## config.mk

```make
export PLATFORM = asap7
export DESIGN_NAME = intersection_phase_fsm
export DESIGN_NICKNAME = d
export VERILOG_FILES = /design/src/rtl/traffic_pkg.sv /design/src/rtl/intersection_phase_fsm.sv
export SDC_FILE = /design/constraint.sdc
export NUM_CORES = 1
export LEC_CHECK = 0
export ABC_AREA = 1
export BUFFER_PORTS_ARGS = -buffer_cell BUFx2_ASAP7_75t_R
export CORE_ASPECT_RATIO = 0.8
export CORE_MARGIN = 1.5
export CORE_UTILIZATION = 35
export CORNER = BC
export CTS_CLUSTER_DIAMETER = 10
export DETAILED_ROUTE_END_ITERATION = 8
export PLACE_DENSITY_LB_ADDON = 0.25
export SLEW_MARGIN = 20
export SYNTH_ARGS = -nofsm -noshare
export SYNTH_HDL_FRONTEND = slang
export SYNTH_SLANG_ARGS = --single-unit
```

## constraint.sdc

```tcl
# times in ps, capacitances in fF
create_clock -name clk -period 280 [get_ports clk]
set_input_delay 14 -clock clk [delete_from_list [all_inputs] [get_ports clk]]
set_output_delay 14 -clock clk [all_outputs]
set_load 1 [all_outputs]
```

## src/rtl/traffic_pkg.sv

```systemverilog
// Shared definitions for the intersection phase controller.
// Contents:
//   phase_t     - controller phase enumeration
//   RED/YEL/GRN - one-hot lamp encodings, bit order {red, yellow, green}
//   lamp_t      - lamp set for one phase (NS lamps, EW lamps, walk lamp)
//   phase_lamps - maps a phase to the lamps it must show
package traffic_pkg;

    typedef enum logic [2:0] {
        NS_GREEN  = 3'd0,
        NS_YELLOW = 3'd1,
        CLEAR_A   = 3'd2,
        EW_GREEN  = 3'd3,
        EW_YELLOW = 3'd4,
        CLEAR_B   = 3'd5,
        PED_WALK  = 3'd6
    } phase_t;

    localparam logic [2:0] RED = 3'b100;
    localparam logic [2:0] YEL = 3'b010;
    localparam logic [2:0] GRN = 3'b001;

    typedef struct packed {
        logic [2:0] ns;
        logic [2:0] ew;
        logic       walk;
    } lamp_t;

    // Any phase not listed (including unused encodings) shows all red.
    function automatic lamp_t phase_lamps(input phase_t p);
        lamp_t l;
        l.ns   = RED;
        l.ew   = RED;
        l.walk = 1'b0;
        case (p)
            NS_GREEN:  l.ns   = GRN;
            NS_YELLOW: l.ns   = YEL;
            EW_GREEN:  l.ew   = GRN;
            EW_YELLOW: l.ew   = YEL;
            PED_WALK:  l.walk = 1'b1;
            default:   l.walk = 1'b0;
        endcase
        return l;
    endfunction

endpackage

```

## src/rtl/intersection_phase_fsm.sv

```systemverilog
// Intersection phase controller: sequences NS green/yellow, all-red clearance,
// EW green/yellow, all-red clearance and an optional pedestrian walk phase.
// Green/yellow durations come from external timers via start/done handshakes.
// Ports:
//   clk         - system clock, rising edge
//   reset       - synchronous active-high reset
//   greenDone   - green timer expired (ignored outside a green phase / start cycle)
//   yellowDone  - yellow timer expired (ignored outside a yellow phase / start cycle)
//   pedRequest  - pedestrian button, level or pulse
//   greenStart  - one-cycle start pulse to the green timer
//   yellowStart - one-cycle start pulse to the yellow timer
//   nsLights    - NS lamps {red, yellow, green}, one-hot
//   ewLights    - EW lamps {red, yellow, green}, one-hot
//   walk        - pedestrian walk lamp
module intersection_phase_fsm
    import traffic_pkg::*;
#(
    parameter int ALL_RED_CYCLES = 2,
    parameter int WALK_CYCLES    = 4
) (
    input  logic       clk,
    input  logic       reset,
    input  logic       greenDone,
    input  logic       yellowDone,
    input  logic       pedRequest,
    output logic       greenStart,
    output logic       yellowStart,
    output logic [2:0] nsLights,
    output logic [2:0] ewLights,
    output logic       walk
);

    // Terminal counts; a parameter of 0 behaves like 1.
    localparam logic [14:0] ALL_RED_LAST =
        (ALL_RED_CYCLES <= 1) ? 15'd0 : 15'(ALL_RED_CYCLES - 1);
    localparam logic [14:0] WALK_LAST =
        (WALK_CYCLES <= 1) ? 15'd0 : 15'(WALK_CYCLES - 1);

    phase_t      state_r;
    phase_t      next_state_s;
    logic [14:0] cnt_r;
    logic        pending_r;
    logic        ped_go_s;
    logic        entering_s;
    lamp_t       next_lamps_s;

    // Next-phase selection. Done flags are only honoured after the start
    // pulse cycle, so a done held high advances exactly one phase per timer.
    always_comb begin
        next_state_s = state_r;
        ped_go_s     = pending_r | pedRequest;
        case (state_r)
            NS_GREEN: begin
                if (greenDone && !greenStart) next_state_s = NS_YELLOW;
                else                          next_state_s = state_r;
            end
            NS_YELLOW: begin
                if (yellowDone && !yellowStart) next_state_s = CLEAR_A;
                else                            next_state_s = state_r;
            end
            CLEAR_A: begin
                if (cnt_r >= ALL_RED_LAST) next_state_s = EW_GREEN;
                else                       next_state_s = state_r;
            end
            EW_GREEN: begin
                if (greenDone && !greenStart) next_state_s = EW_YELLOW;
                else                          next_state_s = state_r;
            end
            EW_YELLOW: begin
                if (yellowDone && !yellowStart) next_state_s = CLEAR_B;
                else                            next_state_s = state_r;
            end
            CLEAR_B: begin
                // A request arriving in the decision cycle itself still counts.
                if (cnt_r >= ALL_RED_LAST) next_state_s = ped_go_s ? PED_WALK : NS_GREEN;
                else                       next_state_s = state_r;
            end
            PED_WALK: begin
                if (cnt_r >= WALK_LAST) next_state_s = NS_GREEN;
                else                    next_state_s = state_r;
            end
            default: next_state_s = CLEAR_B;
        endcase
        entering_s   = (next_state_s != state_r);
        next_lamps_s = phase_lamps(next_state_s);
    end

    // State, counter, pending flag and registered outputs. Outputs are decoded
    // from the next phase so they line up with the phase register.
    always_ff @(posedge clk) begin
        if (reset) begin
            state_r     <= CLEAR_B;
            cnt_r       <= 15'd0;
            pending_r   <= 1'b0;
            greenStart  <= 1'b0;
            yellowStart <= 1'b0;
            nsLights    <= RED;
            ewLights    <= RED;
            walk        <= 1'b0;
        end else begin
            state_r     <= next_state_s;
            cnt_r       <= entering_s ? 15'd0 : cnt_r + 15'd1;
            // Cleared only on entry to the walk, so a press during the walk
            // is kept for the following cycle.
            pending_r   <= (entering_s && next_state_s == PED_WALK) ? 1'b0
                                                                    : (pending_r | pedRequest);
            greenStart  <= entering_s && (next_state_s == NS_GREEN || next_state_s == EW_GREEN);
            yellowStart <= entering_s && (next_state_s == NS_YELLOW || next_state_s == EW_YELLOW);
            nsLights    <= next_lamps_s.ns;
            ewLights    <= next_lamps_s.ew;
            walk        <= next_lamps_s.walk;
        end
    end

endmodule

```

## asap7_excerpts/config.mk

```make
# Excerpt of asap7/config.mk
# A value set with ?= is a default, which the design's own settings replace.
export DONT_USE_CELLS          = *x1p*_ASAP7* *xp*_ASAP7*
export DONT_USE_CELLS          += SDF* ICG*
export MIN_ROUTING_LAYER       ?= M2
export MIN_CLK_ROUTING_LAYER   ?= M4
export MAX_ROUTING_LAYER       ?= M7
```

## asap7_excerpts/tech.lef

```lef
# Excerpt of asap7/lef/asap7_tech_1x_201209.lef
LAYER M2
  TYPE ROUTING ;
  DIRECTION HORIZONTAL ;
  WIDTH 0.018 ;
  PITCH 0.045 0.036 ;
END M2
LAYER M3
  TYPE ROUTING ;
  DIRECTION VERTICAL ;
  PITCH 0.036 ;
  WIDTH 0.018 ;
END M3
LAYER M4
  TYPE ROUTING ;
  DIRECTION HORIZONTAL ;
  PITCH 0.048 ;
  WIDTH 0.024 ;
END M4
LAYER M5
  TYPE ROUTING ;
  DIRECTION VERTICAL ;
  PITCH 0.048 ;
  WIDTH 0.024 ;
END M5
LAYER M6
  TYPE ROUTING ;
  DIRECTION HORIZONTAL ;
  PITCH 0.064 ;
  WIDTH 0.032 ;
END M6
LAYER M7
  TYPE ROUTING ;
  DIRECTION VERTICAL ;
  PITCH 0.064 ;
  WIDTH 0.032 ;
  TYPE ROUTING ;
  DIRECTION VERTICAL ;
END M7
# Excerpt of asap7/lef/asap7sc7p5t_28_R_1x_220121a.lef
SITE asap7sc7p5t
  CLASS CORE ;
  SIZE 0.054 BY 0.270 ;
END asap7sc7p5t
```

## asap7_excerpts/setRC.tcl

```tcl
# Excerpt of asap7/setRC.tcl
# kohm/um and fF/um, for estimates until the routed wires are extracted.
set_layer_rc -layer M2 -resistance 4.62311E-02 -capacitance 1.84542E-01
set_layer_rc -layer M3 -resistance 3.63251E-02 -capacitance 1.53955E-01
set_layer_rc -layer M4 -resistance 2.03083E-02 -capacitance 1.89434E-01
set_layer_rc -layer M5 -resistance 1.93005E-02 -capacitance 1.71593E-01
set_layer_rc -layer M6 -resistance 1.18619E-02 -capacitance 1.76146E-01
set_layer_rc -layer M7 -resistance 1.25311E-02 -capacitance 1.47030E-01
set_wire_rc -signal -resistance 3.23151E-02 -capacitance 1.73323E-01
set_wire_rc -clock -resistance 5.13971E-02 -capacitance 1.44549E-01
```

## asap7_excerpts/cells.lib

```liberty
/* An excerpt, not the whole library; the values are those that the flow read. It holds, for a
   selection of cell families, the type with the most total area after synthesis. It also covers
   part of the worst setup path after layout. Some of that path's arcs have their delay table, in
   full. Units and nominal conditions, the same in each file, are given once. Everything else is
   left out. */
/* asap7/lib/NLDM/asap7sc7p5t_INVBUF_RVT_FF_nldm_220122.lib.gz */
library (asap7sc7p5t_INVBUF_RVT_FF_nldm_211120) {
  delay_model : table_lookup;
  capacitive_load_unit (1,ff);
  leakage_power_unit : "1pW";
  time_unit : "1ps";
  voltage_unit : "1V";
  nom_temperature : 0;
  nom_voltage : 0.77;
  operating_conditions (PVT_0P77V_0C) {
    process : 1;
    temperature : 0;
    voltage : 0.77;
  }
  lu_table_template (delay_template_7x7_x1) {
    variable_1 : input_net_transition;
    variable_2 : total_output_net_capacitance;
  }
  cell (INVx2_ASAP7_75t_R) {
    area : 0.05832;
    pin (Y) {
      direction : output;
      function : "!A";
      timing () {
        related_pin : "A";
        timing_sense : negative_unate;
        timing_type : combinational;
        cell_fall (delay_template_7x7_x1) {
          index_1 ("5, 10, 20, 40, 80, 160, 320");
          index_2 ("1.44, 2.88, 5.76, 11.52, 23.04, 46.08, 92.16");
          values ( \
            "4.47426, 6.20442, 9.5891, 16.3103, 29.6125, 56.3383, 109.688", \
            "5.5889, 7.70026, 11.1566, 17.8942, 31.1912, 57.9566, 111.218", \
            "7.02784, 9.84565, 14.151, 21.0103, 34.3626, 60.9401, 114.352", \
            "8.81972, 12.6278, 18.3764, 26.9845, 40.8532, 67.3162, 120.692", \
            "10.8972, 15.9492, 23.5895, 35.3561, 52.8341, 80.2448, 133.61", \
            "13.0908, 19.7824, 30.0078, 45.5245, 69.041, 104.484, 160.105", \
            "14.6247, 23.7224, 37.5652, 58.4144, 90.0868, 136.842, 207.862" \
          );
        }
      }
    }
    pin (A) {
      direction : input;
      capacitance : 1.32045;
      rise_capacitance : 1.31949;
      fall_capacitance : 1.32045;
    }
  }
}
/* asap7/lib/NLDM/asap7sc7p5t_SIMPLE_RVT_FF_nldm_211120.lib.gz */
library (asap7sc7p5t_SIMPLE_RVT_FF_nldm_250407) {
  lu_table_template (delay_template_7x7) {
    variable_1 : input_net_transition;
    variable_2 : total_output_net_capacitance;
  }
  cell (NAND2x1_ASAP7_75t_R) {
    area : 0.08748;
    cell_leakage_power : 73.0228;
    leakage_power () {
      value : 73.0228;
    }
    pin (Y) {
      direction : output;
      function : "(!A) + (!B)";
      timing () {
        related_pin : "A";
        timing_sense : negative_unate;
        timing_type : combinational;
        cell_rise (delay_template_7x7) {
          index_1 ("5, 10, 20, 40, 80, 160, 320");
          index_2 ("0.72, 1.44, 2.88, 5.76, 11.52, 23.04, 46.08");
          values ( \
            "7.75494, 9.7572, 13.6493, 21.2951, 36.4812, 66.7706, 127.311", \
            "9.39398, 11.4082, 15.3268, 23.0008, 38.2052, 68.507, 129.047", \
            "12.2943, 14.6909, 18.764, 26.4519, 41.6977, 72.0438, 132.584", \
            "16.4925, 19.5726, 24.8797, 33.49, 48.736, 79.0879, 139.679", \
            "22.6271, 26.6672, 33.6571, 44.9163, 62.784, 93.2773, 153.858", \
            "31.9254, 37.2873, 46.4897, 61.2265, 84.8613, 121.191, 182.38", \
            "47.13, 54.009, 65.6682, 85.2453, 116.418, 164.373, 238.201" \
          );
        }
      }
    }
    pin (A) {
      direction : input;
      capacitance : 1.07898;
      rise_capacitance : 1.07898;
      fall_capacitance : 1.04531;
    }
    pin (B) {
      direction : input;
      capacitance : 1.08055;
      rise_capacitance : 1.07894;
      fall_capacitance : 1.08055;
    }
  }
  cell (NOR3x1_ASAP7_75t_R) {
    area : 0.16038;
    pin (Y) {
      direction : output;
      function : "(!A * !B * !C)";
      timing () {
        related_pin : "C";
        timing_sense : negative_unate;
        timing_type : combinational;
        cell_rise (delay_template_7x7) {
          index_1 ("5, 10, 20, 40, 80, 160, 320");
          index_2 ("0.72, 1.44, 2.88, 5.76, 11.52, 23.04, 46.08");
          values ( \
            "8.70998, 10.6374, 14.4252, 21.9326, 36.8885, 66.7242, 126.379", \
            "9.84911, 11.7959, 15.6002, 23.1155, 38.0674, 67.9215, 127.594", \
            "11.361, 13.5106, 17.5203, 25.0658, 40.0496, 69.9097, 129.596", \
            "13.2772, 15.7221, 20.1755, 28.3482, 43.5199, 73.4265, 133.142", \
            "15.301, 18.3658, 23.6946, 32.9777, 49.6062, 80.0709, 139.835", \
            "16.6686, 20.8467, 27.8209, 39.2285, 58.4077, 91.7715, 152.996", \
            "16.542, 22.3689, 31.8469, 46.7789, 70.378, 109.522, 176.924" \
          );
        }
      }
    }
    pin (A) {
      direction : input;
      capacitance : 1.43523;
      rise_capacitance : 1.43523;
      fall_capacitance : 1.43052;
    }
    pin (B) {
      direction : input;
      capacitance : 1.39649;
      rise_capacitance : 1.34722;
      fall_capacitance : 1.39649;
    }
    pin (C) {
      direction : input;
      capacitance : 1.3572;
      rise_capacitance : 1.30257;
      fall_capacitance : 1.3572;
    }
  }
  cell (NOR3x2_ASAP7_75t_R) {
    area : 0.2916;
    cell_leakage_power : 96.9733;
    leakage_power () {
      value : 96.9733;
    }
    pin (Y) {
      direction : output;
      function : "(!A * !B * !C)";
    }
    pin (A) {
      direction : input;
      capacitance : 2.90047;
      rise_capacitance : 2.90047;
      fall_capacitance : 2.88995;
    }
    pin (B) {
      direction : input;
      capacitance : 2.83544;
      rise_capacitance : 2.73629;
      fall_capacitance : 2.83544;
    }
    pin (C) {
      direction : input;
      capacitance : 2.63188;
      rise_capacitance : 2.52492;
      fall_capacitance : 2.63188;
    }
  }
  cell (XOR2x2_ASAP7_75t_R) {
    area : 0.16038;
    cell_leakage_power : 157.72;
    leakage_power () {
      value : 157.72;
    }
    pin (Y) {
      direction : output;
      function : "(A * !B) + (!A * B)";
    }
    pin (A) {
      direction : input;
      capacitance : 0.995826;
      rise_capacitance : 0.918719;
      fall_capacitance : 0.995826;
    }
    pin (B) {
      direction : input;
      capacitance : 1.08174;
      rise_capacitance : 1.08174;
      fall_capacitance : 1.0752;
    }
  }
}
/* asap7/lib/NLDM/asap7sc7p5t_SEQ_RVT_FF_nldm_220123.lib */
library (asap7sc7p5t_SEQ_RVT_FF_nldm_220123) {
  cell (DFFHQNx1_ASAP7_75t_R) {
    area : 0.2916;
    leakage_power () {
      value : 150.698;
    }
    pin (QN) {
      direction : output;
      function : "IQN";
    }
    pin (CLK) {
      direction : input;
      capacitance : 0.52201;
      rise_capacitance : 0.517449;
      fall_capacitance : 0.52201;
    }
    pin (D) {
      direction : input;
      capacitance : 0.62135;
      rise_capacitance : 0.62135;
      fall_capacitance : 0.619256;
    }
    ff (IQN,IQNN) {
      clocked_on : "CLK";
      next_state : "!D";
    }
  }
}
```

# Word-level counts from Yosys, hierarchy flattened

Cells that the tools add are included.

Flip-flop bits (word level): 28
Word-level logic and storage cells: 48
Input bits: 5

Multiplexer cells: 12
Reductions and logical operators: 13
Bitwise operators: 1
Magnitude comparators: 2
Eq/ne operators: 11
Add/subtract/negate cells: 1

Operators by type and width:

| kind                                                 | number |
|---|---|
| two-way mux 3 bit                                    | 8 |
| one-hot mux 3 bit (7 select lines)                   | 1 |
| adder 15 x 1 -> 15 bit, second input constant        | 1 |
| equality test 3 bit, second input constant           | 5 |
| >= comparator 15 x 1 -> 1 bit, second input constant | 1 |
| >= comparator 15 x 2 -> 1 bit, second input constant | 1 |
| one-hot mux 3 bit (2 select lines)                   | 2 |
| equality test 3 x 2 -> 1 bit, second input constant  | 3 |
| equality test 3 x 1 -> 1 bit, second input constant  | 2 |
| logical NOT 3 bit                                    | 2 |
| logical AND 1 bit                                    | 5 |
| OR reduction 2 bit                                   | 2 |
| inequality test 3 bit                                | 1 |
| logical NOT 1 bit                                    | 2 |
| logical OR 1 bit                                     | 2 |
| two-way mux 1 bit                                    | 1 |
| OR 1 bit                                             | 1 |

# Logic depth before layout (Yosys ltp)

Word-level depth: 7
Depth in mapped cells: 13

# Least setup slack after synthesis

OpenSTA, ideal clock, no wires.

Path type: register -> register
From: register cnt_r[4]
To: register cnt_r[10]
Period minus slack after synthesis: 221.9 ps
Path buffers: 1
Data required time: 267.1 ps
Arrival time: 209.0 ps
Library setup time: 12.9 ps
Stages on the path, launching flop included: 12
Path slack: 58.1 ps
Cells stage by stage: DFFHQNx1 > NAND2x2 > NOR2x2 > NAND2x2 > NOR2x1 > NAND2x2 > NAND2x1 > OAI21x1 > NAND2x1 > NAND2x2 > BUFx12f > NOR3x2

Longest elaborated chain between the ends: 5
Elaborated cells between the ends (all ways): 9
Classes of those cells: add/sub (1); order compare (2); eq/ne (1); mux (4); reduce/logical (1)

Ends and longest elaborated chain:

| item                                                                           | RTL line                                                                                 | RTL |
|---|---|---|
| start: declaration                                                             | intersection_phase_fsm.sv:41                                                             | `logic [14:0] cnt_r;` |
| start signal: assignment                                                       | intersection_phase_fsm.sv:102                                                            | `cnt_r <= entering_s ? 15'd0 : cnt_r + 15'd1;` |
| >= comparator 15 x 2 -> 1 bit or >= comparator 15 x 1 -> 1 bit (tied branches) | intersection_phase_fsm.sv:79, intersection_phase_fsm.sv:62, intersection_phase_fsm.sv:75 |  |
| two-way mux 3 bit, on equally long branches                                    | intersection_phase_fsm.sv:79, intersection_phase_fsm.sv:62, intersection_phase_fsm.sv:75 |  |
| one-hot mux 3 bit (7 select lines)                                             | intersection_phase_fsm.sv:52                                                             | `case (state_r)` |
| inequality test 3 bit                                                          | intersection_phase_fsm.sv:84                                                             | `entering_s = (next_state_s != state_r);` |
| OR reduction 2 bit (no line)                                                   | n/a                                                                                      |  |

Several ways; a longest one is shown, not always the timed one.
A chain may end at the register's enable or synchronous reset.

# Final worst setup path

From: register state_r[2]
To: register cnt_r[12]

Longest elaborated chain between the ends: 4
Elaborated cells between the ends (all ways): 17
Classes of those cells: eq/ne (7); mux (8); reduce/logical (2)

Ends and longest elaborated chain:

| item                                        | RTL line                      | RTL |
|---|---|---|
| start: declaration                          | intersection_phase_fsm.sv:39  | `phase_t state_r;` |
| start signal: assignment                    | intersection_phase_fsm.sv:101 | `state_r <= next_state_s;` |
| equality test 3 bit (tied with other cells) | intersection_phase_fsm.sv:52  |  |
| one-hot mux 3 bit (7 select lines)          | intersection_phase_fsm.sv:52  |  |
| inequality test 3 bit (*)                   | intersection_phase_fsm.sv:84  |  |
| OR reduction 2 bit (no line) (*)            | n/a                           |  |

Every way passes the cells marked *; elsewhere a longest branch is shown, timed or not.

# The excerpt's cells in the synthesized netlist

Instances and area:

| cell type        | number | total area (um2) |
|---|---|---|
| DFFHQNx1         | 28     | 8.165 |
| NOR3x2           | 10     | 2.916 |
| NAND2x1          | 25     | 2.187 |
| NOR3x1           | 9      | 1.443 |
| XOR2x2           | 9      | 1.443 |
| INVx2            | 2      | 0.117 |
| other types (20) | 136    | 14.376 |
| all cells        | 219    | 30.647 |

# Slew, load and delay along the final worst setup path

With extracted wires. A load is pins plus wire; the timer also models wire resistance, so a delay can differ from the table's value at that load.

Path type: register -> register
Clock arrival at the launching flip-flop: 38.1 ps

Arcs:

| cell type | arc     | transitions | input wire delay (ps) | input transition (ps) | fanout | load (fF) | cell delay (ps) | arrival at the output (ps) |
|---|---|---|---|---|---|---|---|---|
| DFFHQNx1  | CLK->QN | rise->rise  | 0.0                   | 35.7                  | 7      | 9.86      | 69.8            | 107.9 |
| INVx2     | A->Y    | rise->fall  | 0.5                   | 67.8                  | 4      | 6.22      | 22.6            | 131.0 |
| NOR3x1    | C->Y    | fall->rise  | 0.1                   | 30.5                  | 1      | 2.22      | 16.9            | 148.0 |
| NOR2x2    | A->Y    | rise->fall  | 0.2                   | 21.8                  | 4      | 6.06      | 17.4            | 165.7 |
| NAND3x1   | A->Y    | fall->rise  | 0.7                   | 22.2                  | 4      | 4.71      | 23.7            | 190.0 |
| OAI21x1   | A1->Y   | rise->fall  | 0.5                   | 39.7                  | 1      | 1.21      | 10.6            | 201.1 |
| NAND2x1   | A->Y    | fall->rise  | 0.1                   | 13.6                  | 1      | 2.36      | 15.1            | 216.3 |
| NAND2x2   | B->Y    | rise->fall  | 0.1                   | 20.0                  | 5      | 8.32      | 16.5            | 232.9 |
| BUFx6f    | A->Y    | fall->fall  | 0.6                   | 24.5                  | 8      | 19.87     | 22.2            | 255.8 |
| NOR3x2    | A->Y    | fall->rise  | 6.0                   | 29.7                  | 1      | 0.74      | 9.4             | 271.2 |

Arrival time: 271.3 ps
Data required time: 308.8 ps
Path slack: 37.5 ps

==> reports/results.env <==
CRITPATHLAUNCHTYPE='flop'
POWER.STATIC_LEAKAGE_nW=19.9
HOLDCRITSTARTPOINT='reset'
FMAXACHIEVABLE_MHz=4120
DIE_H_UM=11.4
MAPPEDNETLISTAREA_UM2=30.6
TIMING.CRITICAL_PATH.ARRIVAL_PS=271
CRITICAL_PATH.MAX_STAGE_DELAY_PS=70
CAP_VIOLATIONS=0
CTS_TREE='done'
YOSYSTOPAREACELLSHARE_PCT=26.6
GP_CONGESTION=0.491
GRT_USAGE_PCT=3.67
PLACED_CELL_COUNT=291
FINALWORSTPATHREQUIREDPERIOD_PS=242
NETS=241
GRT_START_MAX_NET_PINS=16
POST_CTS_RESIZE_COUNT=0
CTS.CLK_SLEW.WORST_PATHS_PS=36
TOP_AREA_CELLS_IN_THE_SYNTHESIZED_NETLIST='DFFHQNx1_ASAP7_75t_R, NOR3x2_ASAP7_75t_R, NAND2x1_ASAP7_75t_R, NOR2x1_ASAP7_75t_R, NAND2x2_ASAP7_75t_R'
WORST_HOLD_PATH_STAGE_COUNT=2
ITER_0_DRT_VIOLATIONS=34
MAX_SLEW.WORST_PIN.SLEW_PS=67.8
INSERTEDDIODECOUNT=0
DRT_DRC_VIOLATIONS_LEFT=0
YOSYSSEQAREASHARE_PCT=26.6
TIMING.REG2REG.WORST_PATH_DEPTH=9
AREA.GROWTH.SYNTH_TO_FINAL_PCT=7.76
POSTSYNTHNETCOUNT=224
POST_LAYOUT_NONFILLER_INSTANCES=295
CRIT_REQUIRED_PS=309
RATIO_OF_TOTAL_POWER_TO_CELL_AREA_nW_PER_UM2=26200
GRT_SETUP_UNREPAIRED='no'
POST-SYNTH-TOP-AREA-CELL='DFFHQNx1_ASAP7_75t_R'
FF2FF_SETUP_SLACK_PS=38
SETUP-TNS-FINAL_PS=0
SKEW_PS=3.70
END_KIND='flop'
IO_BUFFERS=13
IOPINCOUNT=14
ROUTED_WIRELENGTH_UM=416
WORSTPATHBUFFERINVERTERCOUNT=2
SYNTH.LIB_CELLS_USED.DISTINCT=26
HOLD_END='walk'
SETUP.WORST_PATH.CLASS='flop to flop'
MAXSLEWVIOLCOUNT=0
CP_DELAY_BY_FAMILY_TOP='simple AND/OR/NAND/NOR gates'
PATH_CELLS='INVx2 -> NOR3x1 -> NOR2x2 -> NAND3x1 -> OAI21x1 -> NAND2x1 -> NAND2x2 -> BUFx6f -> NOR3x2'
DR_TOTAL_VIAS=1612
FINAL_CELL_MIX='DFFHQNx1_ASAP7_75t_R, INVx1_ASAP7_75t_R, NAND2x1_ASAP7_75t_R, NOR2x1_ASAP7_75t_R, BUFx2_ASAP7_75t_R'
MOSTFREQUENTLAYOUTCELL='DFFHQNx1_ASAP7_75t_R'
GRT_FIRST_PASS_WIRELENGTH_UM=728
SYN-MEAN-INSTANCE-AREA_UM2=0.140
FINAL_ANTENNA_VIOLATING_NET_COUNT=0
LARGEST_VOLTAGE_DROP_ON_THE_VDD_NET_uV=6850
CTS_MAX_LEVEL=1
REPORT.FINAL.SETUP_VIOL=0
VIAS_IN_THE_FIRST_GLOBAL_ROUTE=1591
CHIPWIDTH_UM=13.5
ROUTED_WIRE_LENGTH_PER_INSTANCE_UM=1.41
MIN_PATH_TYPE='primary input to flop'
DESIGN.CORE.AREA_UM2=84.4
INSERTION_DELAY_PS=39
LAYOUT-DRIVE-GT1-SHARE_PCT=38.3
WORST_PATH_MAX_DELAY_CELL='DFFHQNx1_ASAP7_75t_R'
CP-STARTPOINT='state_r[2]'
INITIAL_UTILIZATION_PCT=36.3
STATUS='completed'
TIMING_HOLD_VIOLATIONS_FINAL=0
POST_SYNTHESIS_REGISTER_BIT_COUNT=28
WORST_HOLD_SLACK_PS=2.17
STD_CELL_ROWS=30
CRITICAL_PATH.REG2REG.STARTPOINT='state_r[2]'
SYNTHESIS.YOSYS.WARNINGS=1
POSTSYNTHCELLCOUNT=219
NUMBER_OF_BUFFERS_CREATED_BY_CTS=3
FLOORPLAN_DIE_AREA_UM2=153
CRITPATHMAXFANOUT=8
ROOT_BUFFER_SELECTED_BY_CTS='BUFx2_ASAP7_75t_R'
NUMCLOCKSINKS=28
DETAIL_ROUTE.VIAS_PER_CELL=5.46
CLOCK_PATH_BUFFERS=2
PLACE_HPWL_UM=351
LAYOUT_WORST_PATH_CYCLE_SHARE_PCT=86.6
POST-CTS-SETUP-BUFFER-COUNT=0
GRT.OVERFLOW.TOTAL=0
DRT-PASS1-ITER-COUNT=2
P_TOTAL_mW=0.866
RR_ENDPOINT='cnt_r[12]'
CTS_HOLD_BUFFERS=0
SLEW_HEADROOM_PCT=78.8
==> sequential cells by signal (all words and copies together), names as in the netlist <==
| signal | flops |
|---|---|
| cnt_r | 15 |
| ewLights | 3 |
| greenStart | 1 |
| nsLights | 3 |
| pending_r | 1 |
| state_r | 3 |
| walk | 1 |
| yellowStart | 1 |
==> how the worst max path moves through the flow <==
stage                            to  cells past startpoint  slack, ps
after floorplan           cnt_r[10]                     11         58
after global placement     cnt_r[0]                      9         43
after detailed placement   cnt_r[9]                      9         40
after CTS                  cnt_r[2]                      9         36
after global routing      cnt_r[12]                      9         29
final                     cnt_r[12]                      9         38
==> metal layers <==
metal | wire length (µm) | vias to the layer above | GRT usage (%)
M1 | - | 693 | -
M2 | 201 | 878 | 8.95
M3 | 186 | 32 | 6.88
M4 | 19 | 9 | 1.24
M5 | 8 | 0 | 0.717
M6 | 0 | 0 | 0
M7 | 0 | - | 0
==> cell usage after synthesis <==
library cell	number
XNOR2x2_ASAP7_75t_R	2
DFFHQNx1_ASAP7_75t_R	28
XOR2x2_ASAP7_75t_R	9
NOR3x1_ASAP7_75t_R	9
INVx1_ASAP7_75t_R	27
NAND2x1_ASAP7_75t_R	25
NAND3x1_ASAP7_75t_R	7
BUFx2_ASAP7_75t_R	1
INVx4_ASAP7_75t_R	2
OA21x2_ASAP7_75t_R	2
AOI21x1_ASAP7_75t_R	8
NAND3x2_ASAP7_75t_R	1
BUFx6f_ASAP7_75t_R	2
AND3x1_ASAP7_75t_R	5
AND2x2_ASAP7_75t_R	9
NAND2x2_ASAP7_75t_R	14
NOR3x2_ASAP7_75t_R	10
NOR2x2_ASAP7_75t_R	10
OR2x2_ASAP7_75t_R	4
INVx2_ASAP7_75t_R	2
INVx8_ASAP7_75t_R	2
OAI21x1_ASAP7_75t_R	10
AOI211x1_ASAP7_75t_R	1
AND3x2_ASAP7_75t_R	1
BUFx12f_ASAP7_75t_R	3
NOR2x1_ASAP7_75t_R	25
==> worst register-to-register path: stages, from the launching register on <==
cell and delay [ps]:
DFFHQNx1_ASAP7_75t_R 70, INVx2_ASAP7_75t_R 23, NOR3x1_ASAP7_75t_R 17, NOR2x2_ASAP7_75t_R 18
NAND3x1_ASAP7_75t_R 24, OAI21x1_ASAP7_75t_R 11, NAND2x1_ASAP7_75t_R 15, NAND2x2_ASAP7_75t_R 17
BUFx6f_ASAP7_75t_R 23, NOR3x2_ASAP7_75t_R 15
==> cell families (layout without fill, tap and decap cells) <==
kind of cell | after synthesis | in the layout | synth area share (%)
flops | 28 | 28 | 26.6
buf+inv | 39 | 55 | 9.51
compound gates | 21 | 21 | 8.09
simple gates | 120 | 120 | 50.0
xor+xnor | 11 | 11 | 5.76
==> power by group <==
group	internal [mW]	total (mW)	switching [mW]
Clock	0.0234	0.0703	0.0470
Sequential	0.197	0.216	0.0187
Combinational	0.189	0.579	0.391
Total	0.409	0.866	0.456
==> through the flow <==
| stage | util [%] | instance area (µm²) | setup WS (ps) |
|---|---|---|---|
| after floorplan | - | 30.6 | 58.1 |
| after global placement | 38.7 | 32.7 | 43.1 |
| after detailed placement | 38.7 | 32.7 | 39.7 |
| after CTS | 39.1 | 33.0 | 36.5 |
| after global routing | 39.1 | 33.0 | 28.6 |
| final | 39.1 | 33.0 | 37.5 |
==> area by class of cell <==
type / instances / area (µm²)
Tap cell: 60 / 1.75
Fill cell: 408 / 51.4
Timing Repair Buffer: 18 / 1.44
Inverter: 33 / 1.76
Clock buffer: 4 / 0.335
Sequential cell: 28 / 8.16
Multi-Input combinational cell: 152 / 19.6
Power figures use the tool's default switching activity.
